--- src/rtl/sim_ctrl_mmio_if.sv ---
// sim_ctrl_mmio_if: CPU data-memory load/store port plus the console byte stream
interface sim_ctrl_mmio_if;
    logic        mem_we;
    logic        mem_re;
    logic [31:0] mem_addr;
    logic [31:0] mem_wdata;
    logic [31:0] mem_rdata;
    logic        char_valid;
    logic [7:0]  char_data;
    logic        char_ready;

    modport master (
        output mem_we, mem_re, mem_addr, mem_wdata, char_ready,
        input  mem_rdata, char_valid, char_data
    );

    modport slave (
        input  mem_we, mem_re, mem_addr, mem_wdata, char_ready,
        output mem_rdata, char_valid, char_data
    );
endinterface

--- src/rtl/sim_ctrl_mmio.sv ---
// sim_ctrl_mmio: console FIFO, cycle counter, TOHOST run control and watchdog on the data bus
module sim_ctrl_mmio #(
    parameter logic [31:0] BASE_ADDR      = 32'h0001_0000,
    parameter int unsigned FIFO_DEPTH     = 8,
    parameter logic [31:0] TIMEOUT_CYCLES = 32'd1000
) (
    input  logic           clk,
    input  logic           rst_n,
    sim_ctrl_mmio_if.slave bus,
    output logic           o_done,
    output logic           o_pass,
    output logic           o_timeout,
    output logic [30:0]    o_fail_code
);
    localparam int AW = $clog2(FIFO_DEPTH);
    localparam int CW = AW + 1;

    typedef enum logic [1:0] {RUN, PASS, FAIL, TIMEOUT} state_t;

    state_t        r_state;
    logic [31:0]   r_cycle;
    logic [31:0]   r_tohost;
    logic [7:0]    r_mem [FIFO_DEPTH];
    logic [AW-1:0] r_wptr;
    logic [AW-1:0] r_rptr;
    logic [CW-1:0] r_count;
    logic [7:0]    r_head;
    logic          r_ovf;

    logic          w_sel;
    logic [1:0]    w_off;
    logic          w_wr_con;
    logic          w_wr_host;
    logic          w_to;
    logic          w_full;
    logic          w_pop;
    logic          w_push;
    logic [AW-1:0] w_rnext;
    logic [31:0]   w_status;
    logic          w_unused;

    assign w_sel     = bus.mem_addr[31:4] == BASE_ADDR[31:4];
    assign w_off     = bus.mem_addr[3:2];
    assign w_unused  = ^bus.mem_addr[1:0];
    assign w_wr_con  = bus.mem_we && w_sel && w_off == 2'd0;
    assign w_wr_host = bus.mem_we && w_sel && w_off == 2'd2 && bus.mem_wdata != 32'd0;
    assign w_to      = TIMEOUT_CYCLES != 32'd0 && r_cycle == TIMEOUT_CYCLES - 32'd1;
    assign w_full    = r_count == CW'(FIFO_DEPTH);
    assign w_pop     = r_count != '0 && bus.char_ready;
    // a full FIFO still takes the byte when the head leaves in the same cycle
    assign w_push    = w_wr_con && (!w_full || w_pop);
    assign w_rnext   = r_rptr + 1'b1;
    assign w_status  = {16'd0, 8'(r_count), 4'd0, r_ovf, o_timeout, o_pass, o_done};

    assign bus.char_valid = r_count != '0;
    assign bus.char_data  = r_head;
    assign bus.mem_rdata  = !(bus.mem_re && w_sel) ? 32'd0 :
                            w_off == 2'd1 ? w_status :
                            w_off == 2'd2 ? r_tohost :
                            w_off == 2'd3 ? r_cycle : 32'd0;

    // run-control FSM: a TOHOST write beats the watchdog, CYCLE counts only while staying in RUN
    always_ff @(posedge clk or negedge rst_n) begin
        if (!rst_n) begin
            r_state     <= RUN;
            r_cycle     <= 32'd0;
            r_tohost    <= 32'd0;
            o_done      <= 1'b0;
            o_pass      <= 1'b0;
            o_timeout   <= 1'b0;
            o_fail_code <= 31'd0;
        end else if (r_state == RUN) begin
            if (w_wr_host) begin
                r_tohost    <= bus.mem_wdata;
                r_state     <= bus.mem_wdata == 32'd1 ? PASS : FAIL;
                o_done      <= 1'b1;
                o_pass      <= bus.mem_wdata == 32'd1;
                o_fail_code <= bus.mem_wdata == 32'd1 ? 31'd0 : bus.mem_wdata[31:1];
            end else if (w_to) begin
                r_state   <= TIMEOUT;
                o_done    <= 1'b1;
                o_timeout <= 1'b1;
            end else begin
                r_cycle <= r_cycle + 32'd1;
            end
        end
    end

    // FIFO storage needs no reset; emptiness is tracked by the count
    always_ff @(posedge clk) begin
        if (w_push) r_mem[r_wptr] <= bus.mem_wdata[7:0];
    end

    // FIFO pointers, count, registered head byte and sticky overflow
    always_ff @(posedge clk or negedge rst_n) begin
        if (!rst_n) begin
            r_wptr  <= '0;
            r_rptr  <= '0;
            r_count <= '0;
            r_head  <= 8'd0;
            r_ovf   <= 1'b0;
        end else begin
            if (w_push) r_wptr <= r_wptr + 1'b1;
            if (w_pop) r_rptr <= w_rnext;
            r_count <= r_count + CW'(w_push) - CW'(w_pop);
            if (w_wr_con && !w_push) r_ovf <= 1'b1;
            if (w_pop && r_count > CW'(1)) r_head <= r_mem[w_rnext];
            else if (w_push && (r_count == '0 || w_pop)) r_head <= bus.mem_wdata[7:0];
        end
    end
endmodule

--- src/flat_wrapper.sv ---
// flat-port wrapper written by rule: the top's interface ports become plain ports
module sim_ctrl_mmio_flat 
#(
    parameter logic [31:0] BASE_ADDR      = 32'h0001_0000,
    parameter int unsigned FIFO_DEPTH     = 8,
    parameter logic [31:0] TIMEOUT_CYCLES = 32'd1000
)
  (clk, rst_n, o_done, o_pass, o_timeout, o_fail_code, bus_mem_we, bus_mem_re, bus_mem_addr, bus_mem_wdata, bus_char_ready, bus_mem_rdata, bus_char_valid, bus_char_data);
  sim_ctrl_mmio_if bus_i ();
  input  logic clk;
  input  logic rst_n;
  output logic o_done;
  output logic o_pass;
  output logic o_timeout;
  output logic [30:0] o_fail_code;
  input wire logic [$bits(bus_i.mem_we)-1:0] bus_mem_we;
  input wire logic [$bits(bus_i.mem_re)-1:0] bus_mem_re;
  input wire logic [$bits(bus_i.mem_addr)-1:0] bus_mem_addr;
  input wire logic [$bits(bus_i.mem_wdata)-1:0] bus_mem_wdata;
  input wire logic [$bits(bus_i.char_ready)-1:0] bus_char_ready;
  output wire logic [$bits(bus_i.mem_rdata)-1:0] bus_mem_rdata;
  output wire logic [$bits(bus_i.char_valid)-1:0] bus_char_valid;
  output wire logic [$bits(bus_i.char_data)-1:0] bus_char_data;
  assign bus_i.mem_we = bus_mem_we;
  assign bus_i.mem_re = bus_mem_re;
  assign bus_i.mem_addr = bus_mem_addr;
  assign bus_i.mem_wdata = bus_mem_wdata;
  assign bus_i.char_ready = bus_char_ready;
  assign bus_mem_rdata = bus_i.mem_rdata;
  assign bus_char_valid = bus_i.char_valid;
  assign bus_char_data = bus_i.char_data;
  sim_ctrl_mmio #(.BASE_ADDR(BASE_ADDR), .FIFO_DEPTH(FIFO_DEPTH), .TIMEOUT_CYCLES(TIMEOUT_CYCLES)) u_core (.clk(clk), .rst_n(rst_n), .bus(bus_i), .o_done(o_done), .o_pass(o_pass), .o_timeout(o_timeout), .o_fail_code(o_fail_code));
endmodule
--- config.mk ---
export PLATFORM = ihp-sg13g2
export DESIGN_NAME = sim_ctrl_mmio_flat
export DESIGN_NICKNAME = d
export VERILOG_FILES = /design/src/rtl/sim_ctrl_mmio_if.sv /design/src/rtl/sim_ctrl_mmio.sv /design/src/flat_wrapper.sv
export SDC_FILE = /design/constraint.sdc
export NUM_CORES = 1
export LEC_CHECK = 0
export BUFFER_PORTS_ARGS = -buffer_cell sg13g2_buf_2
export CORE_ASPECT_RATIO = 0.6
export CORE_MARGIN = 24
export CORE_UTILIZATION = 50
export CTS_BUF_LIST = sg13g2_buf_8
export DETAILED_ROUTE_END_ITERATION = 8
export PLACE_DENSITY = 0.74
export SLEW_MARGIN = 20
export SYNTH_ARGS = -nofsm -noshare
export SYNTH_HDL_FRONTEND = slang
export SYNTH_SLANG_ARGS = --single-unit
--- constraint.sdc ---
create_clock -name clk -period 3.55 [get_ports clk]
set_input_delay 0.355 -clock clk [delete_from_list [all_inputs] [get_ports clk]]
set_output_delay 0.355 -clock clk [all_outputs]
set_load 0.02 [all_outputs]
## Word level (Yosys, flattened, before mapping)

Memories as Yosys holds them, arrays and structs flattened.
Cells that the tools add are included.

- Mux-type cells: 14
- Bitwise gates (word level): 2
- Add/sub/neg operators: 5
- Equality and inequality tests: 7
- $lt $le $gt $ge: 1
- Reduce and logical (&&, ||, !) cells: 25

Operator list:

| kind | count |
|---|---|
| $mux W32 | 4 |
| $add A32 B1 Y32 const B | 1 |
| $eq A32 B1 Y1 const B | 1 |
| $eq A32 B10 Y1 const B | 1 |
| $reduce_bool A32 Y1 | 1 |
| $mux W31 | 1 |
| $eq A28 B13 Y1 const B | 1 |
| $mux W8 | 2 |
| $logic_and A1 B1 Y1 | 10 |
| $add A3 B1 Y3 const B | 2 |
| $mux W2 | 3 |
| $reduce_and A3 Y1 | 2 |
| $add A4 B1 Y4 | 1 |
| $eq A2 B2 Y1 const B | 2 |
| $eq A4 B4 Y1 const B | 1 |
| $gt A4 B1 Y1 const B | 1 |
| $logic_not A2 Y1 | 2 |
| $logic_not A4 Y1 | 1 |
| $mux W1 | 4 |
| $reduce_and A2 Y1 | 2 |
| $reduce_bool A2 Y1 | 2 |
| $reduce_bool A4 Y1 | 1 |
| $sub A4 B1 Y4 | 1 |
| $eq A2 B1 Y1 const B | 1 |
| other kinds (3) | 6 |

- Word-level logic and storage cells: 67
- Bits of input ports: 69
- Memory bits (writable): 64
- Output and inout bits: 75
- Register bits: 119
- Memories kept: 1

Memory list:

| memory | words | bits a word | read ports | clocked after memory_dff | write ports | RTL line | text |
|---|---|---|---|---|---|---|---|
| u_core.r_mem | 8 | 8 | 1 | 0 | 1 | sim_ctrl_mmio.sv:23 | `logic [7:0] r_mem [FIFO_DEPTH];` |

## Logic depth before layout (Yosys ltp)

Gate-level depths: netlist of the first run.

- Word-level depth: 7
- Depth in mapped cells: 9
- Mapped depth without buffers: 6

## Worst setup path after synthesis of the first run

No wires, ideal clock.

- Path kind: input -> output
- From: input bus_mem_addr[7]
- To: output bus_mem_rdata[12]
- Path buffers: 1
- Path slack: 1.686 ns
- Required time: 3.195 ns
- Stages on the path: 6
- Data arrival time: 1.509 ns
- Cells stage by stage: nor4_2 -> nand4_1 -> nor4_2 -> nand2_1 -> buf_1 -> nor2_1

- Word-level cells in the longest chain between the ends: 3

RTL lines:

| element | RTL line | text |
|---|---|---|
| from (decl) | flat_wrapper.sv:18 | `input wire logic [$bits(bus_i.mem_addr)-1:0] bus_mem_addr;` |
| $eq A28 B13 Y1 | sim_ctrl_mmio.sv:42 | `assign w_sel = bus.mem_addr[31:4] == BASE_ADDR[31:4];` |
| $logic_and A1 B1 Y1 | sim_ctrl_mmio.sv:57 | `assign bus.mem_rdata = !(bus.mem_re && w_sel) ? 32'd0 :` |
| $mux W32 | sim_ctrl_mmio.sv:57 |  |
| to (decl) | flat_wrapper.sv:21 | `output wire logic [$bits(bus_i.mem_rdata)-1:0] bus_mem_rdata;` |

Every way passes these cells.

## Worst setup path in the final report of the first run

- From: input bus_mem_wdata[27]
- To: register u_core.r_cycle[3]

- Word-level cells in the longest chain between the ends: 4

RTL lines:

| element | RTL line | text |
|---|---|---|
| from (decl) | flat_wrapper.sv:19 | `input wire logic [$bits(bus_i.mem_wdata)-1:0] bus_mem_wdata;` |
| $reduce_bool A32 Y1 | sim_ctrl_mmio.sv:46 | `assign w_wr_host = bus.mem_we && w_sel && w_off == 2'd2 && bus.mem_wdata != 32'd0;` |
| $logic_and A1 B1 Y1 | sim_ctrl_mmio.sv:46 |  |
| $not A1 Y1 (no source line) | n/a |  |
| $reduce_and A3 Y1 (no source line) | n/a |  |
| to (signal assigned) | sim_ctrl_mmio.sv:84 | `r_cycle <= r_cycle + 32'd1;` |
| to (decl) | sim_ctrl_mmio.sv:21 | `logic [31:0] r_cycle;` |

Every way passes these cells.
A chain may end at the register's enable or synchronous reset.

==> results of run 1 <==
-- worst min-delay path by stage --
stage,start,end
finish,bus_mem_wdata[31],u_core.r_tohost[31]
global route,bus_mem_wdata[16],u_core.r_tohost[16]
CTS,bus_mem_wdata[31],u_core.r_tohost[31]
detailed placement,u_core.r_ovf,u_core.r_ovf
global placement,u_core.r_cycle[31],u_core.r_cycle[31]
floorplan,u_core.r_ovf,u_core.r_ovf
-- per-stage QoR --
stage               util [%]  area, sq um  hold WS [ns]  power, mW  cells
floorplan                  -        14700         0.265       2.88    791
global placement        57.7        15700         0.280       3.04    905
detailed placement      57.7        15700         0.282       3.05    905
CTS                     62.1        16900         0.233       4.59    962
global route            62.1        16900         0.227       4.72    962
finish                  62.1        16900         0.252       4.59    962
-- cells by family after synthesis --
logic type	share of synthesized area, %
AO/OA/AOI/OAI	4.94
AND/OR/NAND/NOR	14.8
other	0.0510
XOR/XNOR	4.08
flip-flops	52.3
buffers and inverters	6.33
multiplexers	17.4
-- layout by cell type (no fill, tap or decap), types with 3 or more instances in the layout --
cell	n
a21o_1	4
a21oi_1	32
a22oi_1	15
and2_1	4
buf_1	61
buf_2	141
buf_8	49
dfrbpq_1	152
inv_1	34
mux2_1	118
mux4_1	9
nand2_1	30
nand2b_1	11
nand3_1	13
nand4_1	12
nor2_1	34
nor2b_1	38
nor3_1	26
nor4_1	28
nor4_2	7
o21ai_1	22
or2_1	5
or3_1	3
or4_1	5
tiehi	64
xnor2_1	21
xor2_1	19
-- critical path, stage by stage --
cell and delay (ns):
buf_2 0.06, nor4_1 0.38, nand4_1 0.38, nor4_1 0.30, o21ai_1 0.28, buf_1 0.21
buf_1 0.19, nor4_1 0.22, xor2_1 0.14
-- area by class of cell --
cell class                      count  area [sq um]  area share (%)
Inverter                           26           142           0.840
Clock buffer                       49          1160            6.86
Sequential cell                   152          7450            44.2
Clock inverter                      8          43.5           0.258
Multi-Input combinational cell    461          5880            34.9
Tie cell                           64           464            2.76
Timing Repair Buffer              202          1720            10.2
-- metal layers --
metal / track usage [%] / vias to the layer above / routed length, um
Metal4: 0 / 0 / 493
Metal2: 18.5 / 2639 / 14900
Metal5: 0 / - / 0
Metal1: - / 3043 / -
Metal3: 15.8 / 78 / 15400
-- state kept, by name, summed over array words and instances, names as in the netlist --
signal                count
u_core.r_rptr             3
u_core.r_count            4
u_core.r_tohost          32
u_core.r_cycle           32
u_core.r_wptr             3
u_core.o_done             1
u_core.bus.char_data      8
u_core.o_timeout          1
u_core.o_pass             1
u_core.r_state            2
u_core.r_ovf              1
u_core.r_mem             64
-- power by group through the flow --
stage               clock [mW]  sequential, mW  combinational [mW]
floorplan                    0            2.45               0.422
global placement             0            2.46               0.585
detailed placement           0            2.46               0.590
CTS                       1.56            2.44               0.592
global route              1.64            2.45               0.637
finish                    1.56            2.44               0.594
==> impl_metrics.json, run 1 <==
{
  "cts_tree": "built",
  "intPower_mw": 3.71,
  "wirelength_um": 30800,
  "r2r_start": "u_core.r_cycle[1]",
  "max-slew-margin-rel_pct": 72.3,
  "finalCritPeriodShare_pct": 66.1,
  "avgViaCountPerCell": 5.99,
  "grt_pass1_wl_um": 45300,
  "grtUsageTotal_pct": 8.51,
  "crit_arrival_ns": 2.52,
  "postCtsSetupBuffers": 0,
  "routed-via-count": 5760,
  "clock_sinks": 152,
  "p_sw_share_pct": 19.1,
  "pwr-share-comb_pct": 12.9,
  "port_buffers": 141,
  "synth.most_common_cell": "dfrbpq_1",
  "netlist_area_sq_um": 14200,
  "reg2reg_depth": 7,
  "synth.cells.most_frequent": "dfrbpq_1, mux2_1, buf_1",
  "seqPwrFrac_pct": 53.2,
  "peakVddDrop_mv": 3.49,
  "violations": "fanout limit",
  "cts_buffers": 49,
  "hpwl_um": 24400,
  "cts-hold-fix-buffers": 0,
  "tns_ns": 0,
  "grt_setup_unrepaired": "false",
  "place.gp.congestion": 0.584,
  "clockBufferDepth": 3,
  "power_density_nw_per_um2": 272,
  "fmax_ghz": 0.426,
  "startpoint": "bus_mem_wdata[27]",
  "cp-start-kind": "input pin",
  "n_tap_cell": 0,
  "drc_errors": 0,
  "drt-initial-drc-count": 245,
  "rrSetupSlack_ns": 1.68,
  "p_clk_share_pct": 33.9,
  "drv_slew": 0,
  "hold_class": "in -> reg",
  "routedWlPerCell_um": 32.0,
  "fillerInstances": 1340,
  "grt_pass1_vias": 6168,
  "p_sw_mw": 0.876,
  "dieArea_sq_um": 47500,
  "clk_pin_slew_ns": 0.03,
  "grt_antenna_before_repair": 0,
  "yosys.cell_types.count": 32,
  "fin_ws_ns": 1.20,
  "whs_path_depth": 2,
  "hold_violations": 0,
  "seq_area_frac_synth_pct": 52.3,
  "first_pass_iters": 4,
  "synth_area_leaders": "dfrbpq_1, mux2_1, buf_1, nor2b_1, mux4_1",
  "rows": 33,
  "path_class": "in -> reg",
  "core-area_sq_um": 27100,
  "max_cap_violations": 0,
  "crit_path_end": "u_core.r_cycle[3]",
  "syn_area_per_cell_sq_um": 19.6,
  "start_util_pct": 52.5,
  "ys_ff_latch": 152,
  "synth_top_area_share_pct": 52.3,
  "crit_path_end_kind": "register",
  "drive_above_1_share_pct": 20.7,
  "worst-path-max-fanout": 8,
  "clock_skew_ns": 0.00765,
  "drv_fanout": 1,
  "reg2reg_to": "u_core.r_cycle[24]",
  "io_pins": 144,
  "diodes": 0,
  "setup_viol": 0,
  "clock_latency_ns": 0.30,
  "grt_max_degree": 17,
  "die_x_um": 266,
  "area_delta_synth_final_pct": 18.4,
  "preCtsSetupSlack_ns": 0.860,
  "syn_inst": 728,
  "leakage_nw": 750,
  "die_y_um": 179,
  "ctsResizeCount": 0,
  "ant_nets": 0,
  "min_period_ns": 2.35,
  "finalNetCount": 1025,
  "worstMarginPinSlew_ns": 0.694,
  "cts_max_level": 5,
  "cts-root-buf": "buf_8",
  "synthFlopType": "dfrbpq_1",
  "synth_top_cell_by_area": "dfrbpq_1",
  "gr-total-overflow": 0,
  "yosys_warnings": 1,
  "status": "finished, violations left",
  "required_ns": 3.72
}
Note: power is estimated with default switching activity, not from simulation.
==> inputs of run 2 (changes only) <==
Clock period 3.55 ns to 2.37 ns, I/O delays scaled along.
==> run 2 against run 1 <==
The flow still finishes with violations (fanout limit). Design area up 0.35%. First-iteration DRC count up 5.3%. Non-clock buffer count up 5.
==> impl_metrics.json, run 2 (synthesis results as in run 1) <==
{
  "status": "finished, violations left",
  "violations": "fanout limit",
  "crit_path_end": "u_core.r_cycle[28]",
  "clk_pin_slew_ns": 0.03,
  "cts_buffers": 49,
  "grt_max_degree": 17,
  "finalCritPeriodShare_pct": 80.7,
  "reg2reg_depth": 7,
  "clock_skew_ns": 0.00539,
  "cts-hold-fix-buffers": 0,
  "grt_pass1_wl_um": 46700,
  "min_period_ns": 1.91,
  "rrSetupSlack_ns": 0.46,
  "r2r_start": "u_core.r_cycle[1]",
  "final_cell_mix": "dfrbpq_1, buf_2, mux2_1",
  "drc_errors": 0,
  "whs_path_depth": 2,
  "crit_path_end_kind": "register",
  "diodes": 0,
  "n_tap_cell": 0,
  "io_pins": 144,
  "hpwl_um": 25200,
  "clock_sinks": 152,
  "die_y_um": 179,
  "leakage_nw": 745,
  "max_cap_violations": 0,
  "clockBufferDepth": 3,
  "tns_ns": 0,
  "reg2reg_to": "u_core.r_cycle[28]",
  "hold_violations": 0,
  "largest-register": "u_core.r_mem",
  "required_ns": 2.54,
  "first_pass_iters": 4,
  "power_density_nw_per_um2": 408,
  "hold_class": "in -> reg",
  "max-slew-margin-rel_pct": 77.4,
  "place.gp.congestion": 0.586,
  "drt-initial-drc-count": 258,
  "startpoint": "u_core.r_cycle[1]",
  "gr-total-overflow": 0,
  "routed-via-count": 5832,
  "area_delta_synth_final_pct": 18.8,
  "rows": 33,
  "worst-path-max-fanout": 8,
  "start_util_pct": 52.5,
  "dieArea_sq_um": 47500,
  "grt_setup_unrepaired": "false",
  "grtUsageTotal_pct": 8.78,
  "port_buffers": 141,
  "layout_commonest_cell": "dfrbpq_1",
  "grt_antenna_before_repair": 0,
  "path_class": "reg -> reg",
  "largest_register_ffs": 64,
  "cp-start-kind": "register",
  "hold_slack_ns": 0.134,
  "multi_input_area_sq_um": 5880,
  "clock_latency_ns": 0.30,
  "peakVddDrop_mv": 4.36,
  "avgViaCountPerCell": 6.03,
  "cts_max_level": 5,
  "top_regs": "u_core.r_mem (64), u_core.r_cycle (32), u_core.r_tohost (32)",
  "drv_fanout": 1,
  "ctsResizeCount": 0,
  "cts_tree": "built",
  "wirelength_um": 31800,
  "fillerInstances": 1342,
  "cts-root-buf": "buf_8",
  "die_x_um": 266,
  "drv_slew": 0,
  "routedWlPerCell_um": 32.9,
  "core-area_sq_um": 27100,
  "ant_nets": 0,
  "crit_arrival_ns": 2.09,
  "grt_pass1_vias": 6418,
  "seq_area_sq_um": 7450,
  "setup_viol": 0,
  "worstMarginPinSlew_ns": 0.567,
  "min-delay-start": "bus_mem_wdata[31]",
  "finalNetCount": 1030,
  "drive_above_1_share_pct": 21.3,
  "fmax_ghz": 0.523,
  "postCtsSetupBuffers": 0
}
==> run 2: cell count changes in the layout (fill, tap and decap cells not counted) <==
cell | before | now
buf_2 | 141 | 146
buf_1 | 61 | 59
buf_4 | 0 | 2
==> run 2: how the worst min path moves through the flow <==
stage	to	slack, ns
floorplan	u_core.r_ovf	0.26
global placement	u_core.r_cycle[31]	0.28
detailed placement	u_core.r_ovf	0.28
CTS	u_core.r_tohost[31]	0.11
global route	u_core.r_tohost[31]	0.11
finish	u_core.r_tohost[31]	0.13
==> run 2: routing by layer <==
metal,global-route usage [%],vias up,wire length (um)
Metal1,-,3049,-
Metal4,0.0464,2,381
Metal3,16.4,82,16000
Metal2,18.9,2699,15400
Metal5,0,-,0
==> run 2: worst max-delay path, cell delays in order, from the launching register on <==
cell      delay (ns)
dfrbpq_1        0.22
and3_1          0.20
nand3_1         0.31
or3_1           0.29
or3_1           0.25
buf_1           0.18
nor4_1          0.20
xor2_1          0.15
==> run 2: through the flow <==
stage / utilization (%) / setup slack [ns] / instance area [sq um] / power, mW / cells
global route: 62.4 / 0.331 / 16900 / 7.10 / 967
global placement: 57.9 / 0.283 / 15700 / 4.55 / 910
CTS: 62.4 / 0.473 / 16900 / 6.90 / 967
floorplan: - / 0.742 / 14700 / 4.31 / 791
detailed placement: 57.9 / 0.260 / 15700 / 4.57 / 910
finish: 62.4 / 0.456 / 16900 / 6.90 / 967
==> run 2: layout make-up <==
class,count,area share [%]
clock inverter,8,0.257
clock buffer,49,6.83
timing repair buffer,207,10.5
inverter,26,0.837
multi-input combinational,461,34.8
sequential,152,44.0
tie,64,2.75
==> run 2: power breakdown <==
group	internal [mW]	total, mW	switching, mW
Combinational	0.459	0.901	0.442
Clock	1.52	2.35	0.830
Sequential	3.58	3.65	0.0651
==> inputs of run 3 (changes only) <==
Clock period 2.37 ns to 1.8 ns, I/O delays scaled along.
==> run 3 against run 2 <==
The flow still finishes with violations (fanout limit). Design area rose by 1.8%. Clock power rose by 31%. Final cell count rose by 2.6%. Sequential cell count did not move. Sequential share of layout area fell by 0.79 points. Power rose by 32%. Core utilization rose by 1.1 points. Critical path depth rose by 1. Critical endpoint is now bus_mem_rdata[0]. Largest cell class unchanged.
==> impl_metrics.json, run 3 (synthesis results as in run 1) <==
{
  "status": "finished, violations left",
  "violations": "fanout limit",
  "clk_pin_slew_ns": 0.03,
  "first_pass_iters": 4,
  "leakage_nw": 731,
  "hold_slack_ns": 0.0790,
  "die_y_um": 179,
  "clock_skew_ns": 0.00933,
  "cts-hold-fix-buffers": 0,
  "port_buffers": 141,
  "dieArea_sq_um": 47500,
  "ant_nets": 0,
  "grt_pass1_wl_um": 47100,
  "peakVddDrop_mv": 8.61,
  "grt_antenna_before_repair": 0,
  "n_tap_cell": 0,
  "start_util_pct": 52.5,
  "clockBufferDepth": 3,
  "fmax_ghz": 0.591,
  "largest_register_ffs": 64,
  "path_class": "in -> out",
  "top_regs": "u_core.r_mem (64), u_core.r_cycle (32), u_core.r_tohost (32)",
  "largest-register": "u_core.r_mem",
  "routed-via-count": 5911,
  "grtUsageTotal_pct": 8.84,
  "routedWlPerCell_um": 32.0,
  "power_density_nw_per_um2": 527,
  "setup_viol": 0,
  "reg2reg_depth": 7,
  "min_period_ns": 1.69,
  "clock_latency_ns": 0.30,
  "gr-total-overflow": 0,
  "whs_path_depth": 2,
  "clock_sinks": 152,
  "drv_slew": 0,
  "diodes": 0,
  "cts-root-buf": "buf_8",
  "hold_class": "in -> reg",
  "hpwl_um": 25400,
  "max-slew-margin-rel_pct": 84.3,
  "drt-initial-drc-count": 227,
  "required_ns": 1.62,
  "worstMarginPinSlew_ns": 0.394,
  "worst-path-max-fanout": 8,
  "startpoint": "bus_mem_addr[7]",
  "core-area_sq_um": 27100,
  "finalNetCount": 1055,
  "hold_violations": 0,
  "power_mw": 9.08,
  "area_delta_synth_final_pct": 21.0,
  "cts_tree": "built",
  "drc_errors": 0,
  "r2r_start": "u_core.r_cycle[1]",
  "crit_path_end_kind": "primary output",
  "reg2reg_to": "u_core.r_cycle[18]",
  "cp-start-kind": "input pin",
  "rrSetupSlack_ns": 0.19,
  "grt_setup_unrepaired": "false",
  "drive_above_1_share_pct": 22.4,
  "die_x_um": 266,
  "place.gp.congestion": 0.587,
  "multi_input_area_sq_um": 5880,
  "io_pins": 144,
  "max_cap_violations": 0,
  "avgViaCountPerCell": 5.96,
  "crit_path_end": "bus_mem_rdata[0]",
  "cts_buffers": 49,
  "seq_area_sq_um": 7450,
  "drv_fanout": 1,
  "rows": 33,
  "final_cell_mix": "dfrbpq_1, buf_2, mux2_1",
  "finalCritPeriodShare_pct": 94.0,
  "grt_pass1_vias": 6501,
  "wirelength_um": 31800,
  "crit_arrival_ns": 1.51,
  "cts_max_level": 5,
  "layout_commonest_cell": "dfrbpq_1",
  "grt_max_degree": 17,
  "fillerInstances": 1319
}
## run 3: worst min-delay path by stage
stage | from | endpoint | slack [ns]
2_1_floorplan | u_core.r_ovf | u_core.r_ovf | 0.26
3_3_place_gp | u_core.r_cycle[31] | u_core.r_cycle[31] | 0.28
3_5_place_dp | u_core.r_cycle[31] | u_core.r_cycle[31] | 0.29
4_1_cts | bus_mem_wdata[30] | u_core.r_tohost[30] | 0.06
5_1_grt | bus_mem_wdata[27] | u_core.r_tohost[27] | 0.06
6_report | bus_mem_wdata[30] | u_core.r_tohost[30] | 0.08
## run 3: metal layers
layer | track usage, % | wire length, um | vias to the layer above | part of all wire (%)
Metal1 | - | - | 3094 | -
Metal2 | 19.2 | 15500 | 2740 | 49
Metal5 | 0 | 18 | - | 0.057
Metal3 | 16.3 | 15800 | 75 | 50
Metal4 | 0.0742 | 478 | 2 | 1.5
## run 3: area by class of cell
| type | count | area share (%) |
|---|---|---|
| Sequential cell | 152 | 43.2 |
| Multi-Input combinational cell | 461 | 34.2 |
| Timing Repair Buffer | 232 | 12.1 |
| Clock buffer | 49 | 6.71 |
| Tie cell | 64 | 2.70 |
| Inverter | 26 | 0.822 |
| Clock inverter | 8 | 0.253 |
## run 3: metrics by stage
stage / setup TNS, ns / setup WS (ns) / cells / utilization [%] / cell area [sq um]
after floorplan: 0 / 0.261 / 791 / - / 14700
after global placement: -0.0583 / -0.0492 / 934 / 59.0 / 16000
after detailed placement: -0.555 / -0.0802 / 934 / 59.0 / 16000
after CTS: 0 / 0.0381 / 991 / 63.5 / 17200
after global routing: 0 / 0.0107 / 992 / 63.5 / 17200
final: 0 / 0.109 / 992 / 63.5 / 17200
## run 3: worst max-delay path: stages
cell and delay [ns]:
buf_2 0.06, nor4_2 0.13, nand4_1 0.25, buf_1 0.14, nor4_2 0.22, buf_1 0.20
nor2b_1 0.19, buf_2 0.15
## run 3: where the power goes
part / total (mW) / switching [mW] / internal, mW
Combinational: 1.20 / 0.581 / 0.620
Clock: 3.07 / 1.06 / 2.00
Sequential: 4.81 / 0.0932 / 4.72
Total: 9.08 / 1.74 / 7.34
## run 3: repair_timing
item	CTS	global route
endpoints found under the setup margin	0	22
resized for setup	0	1
setup buffers	0	1
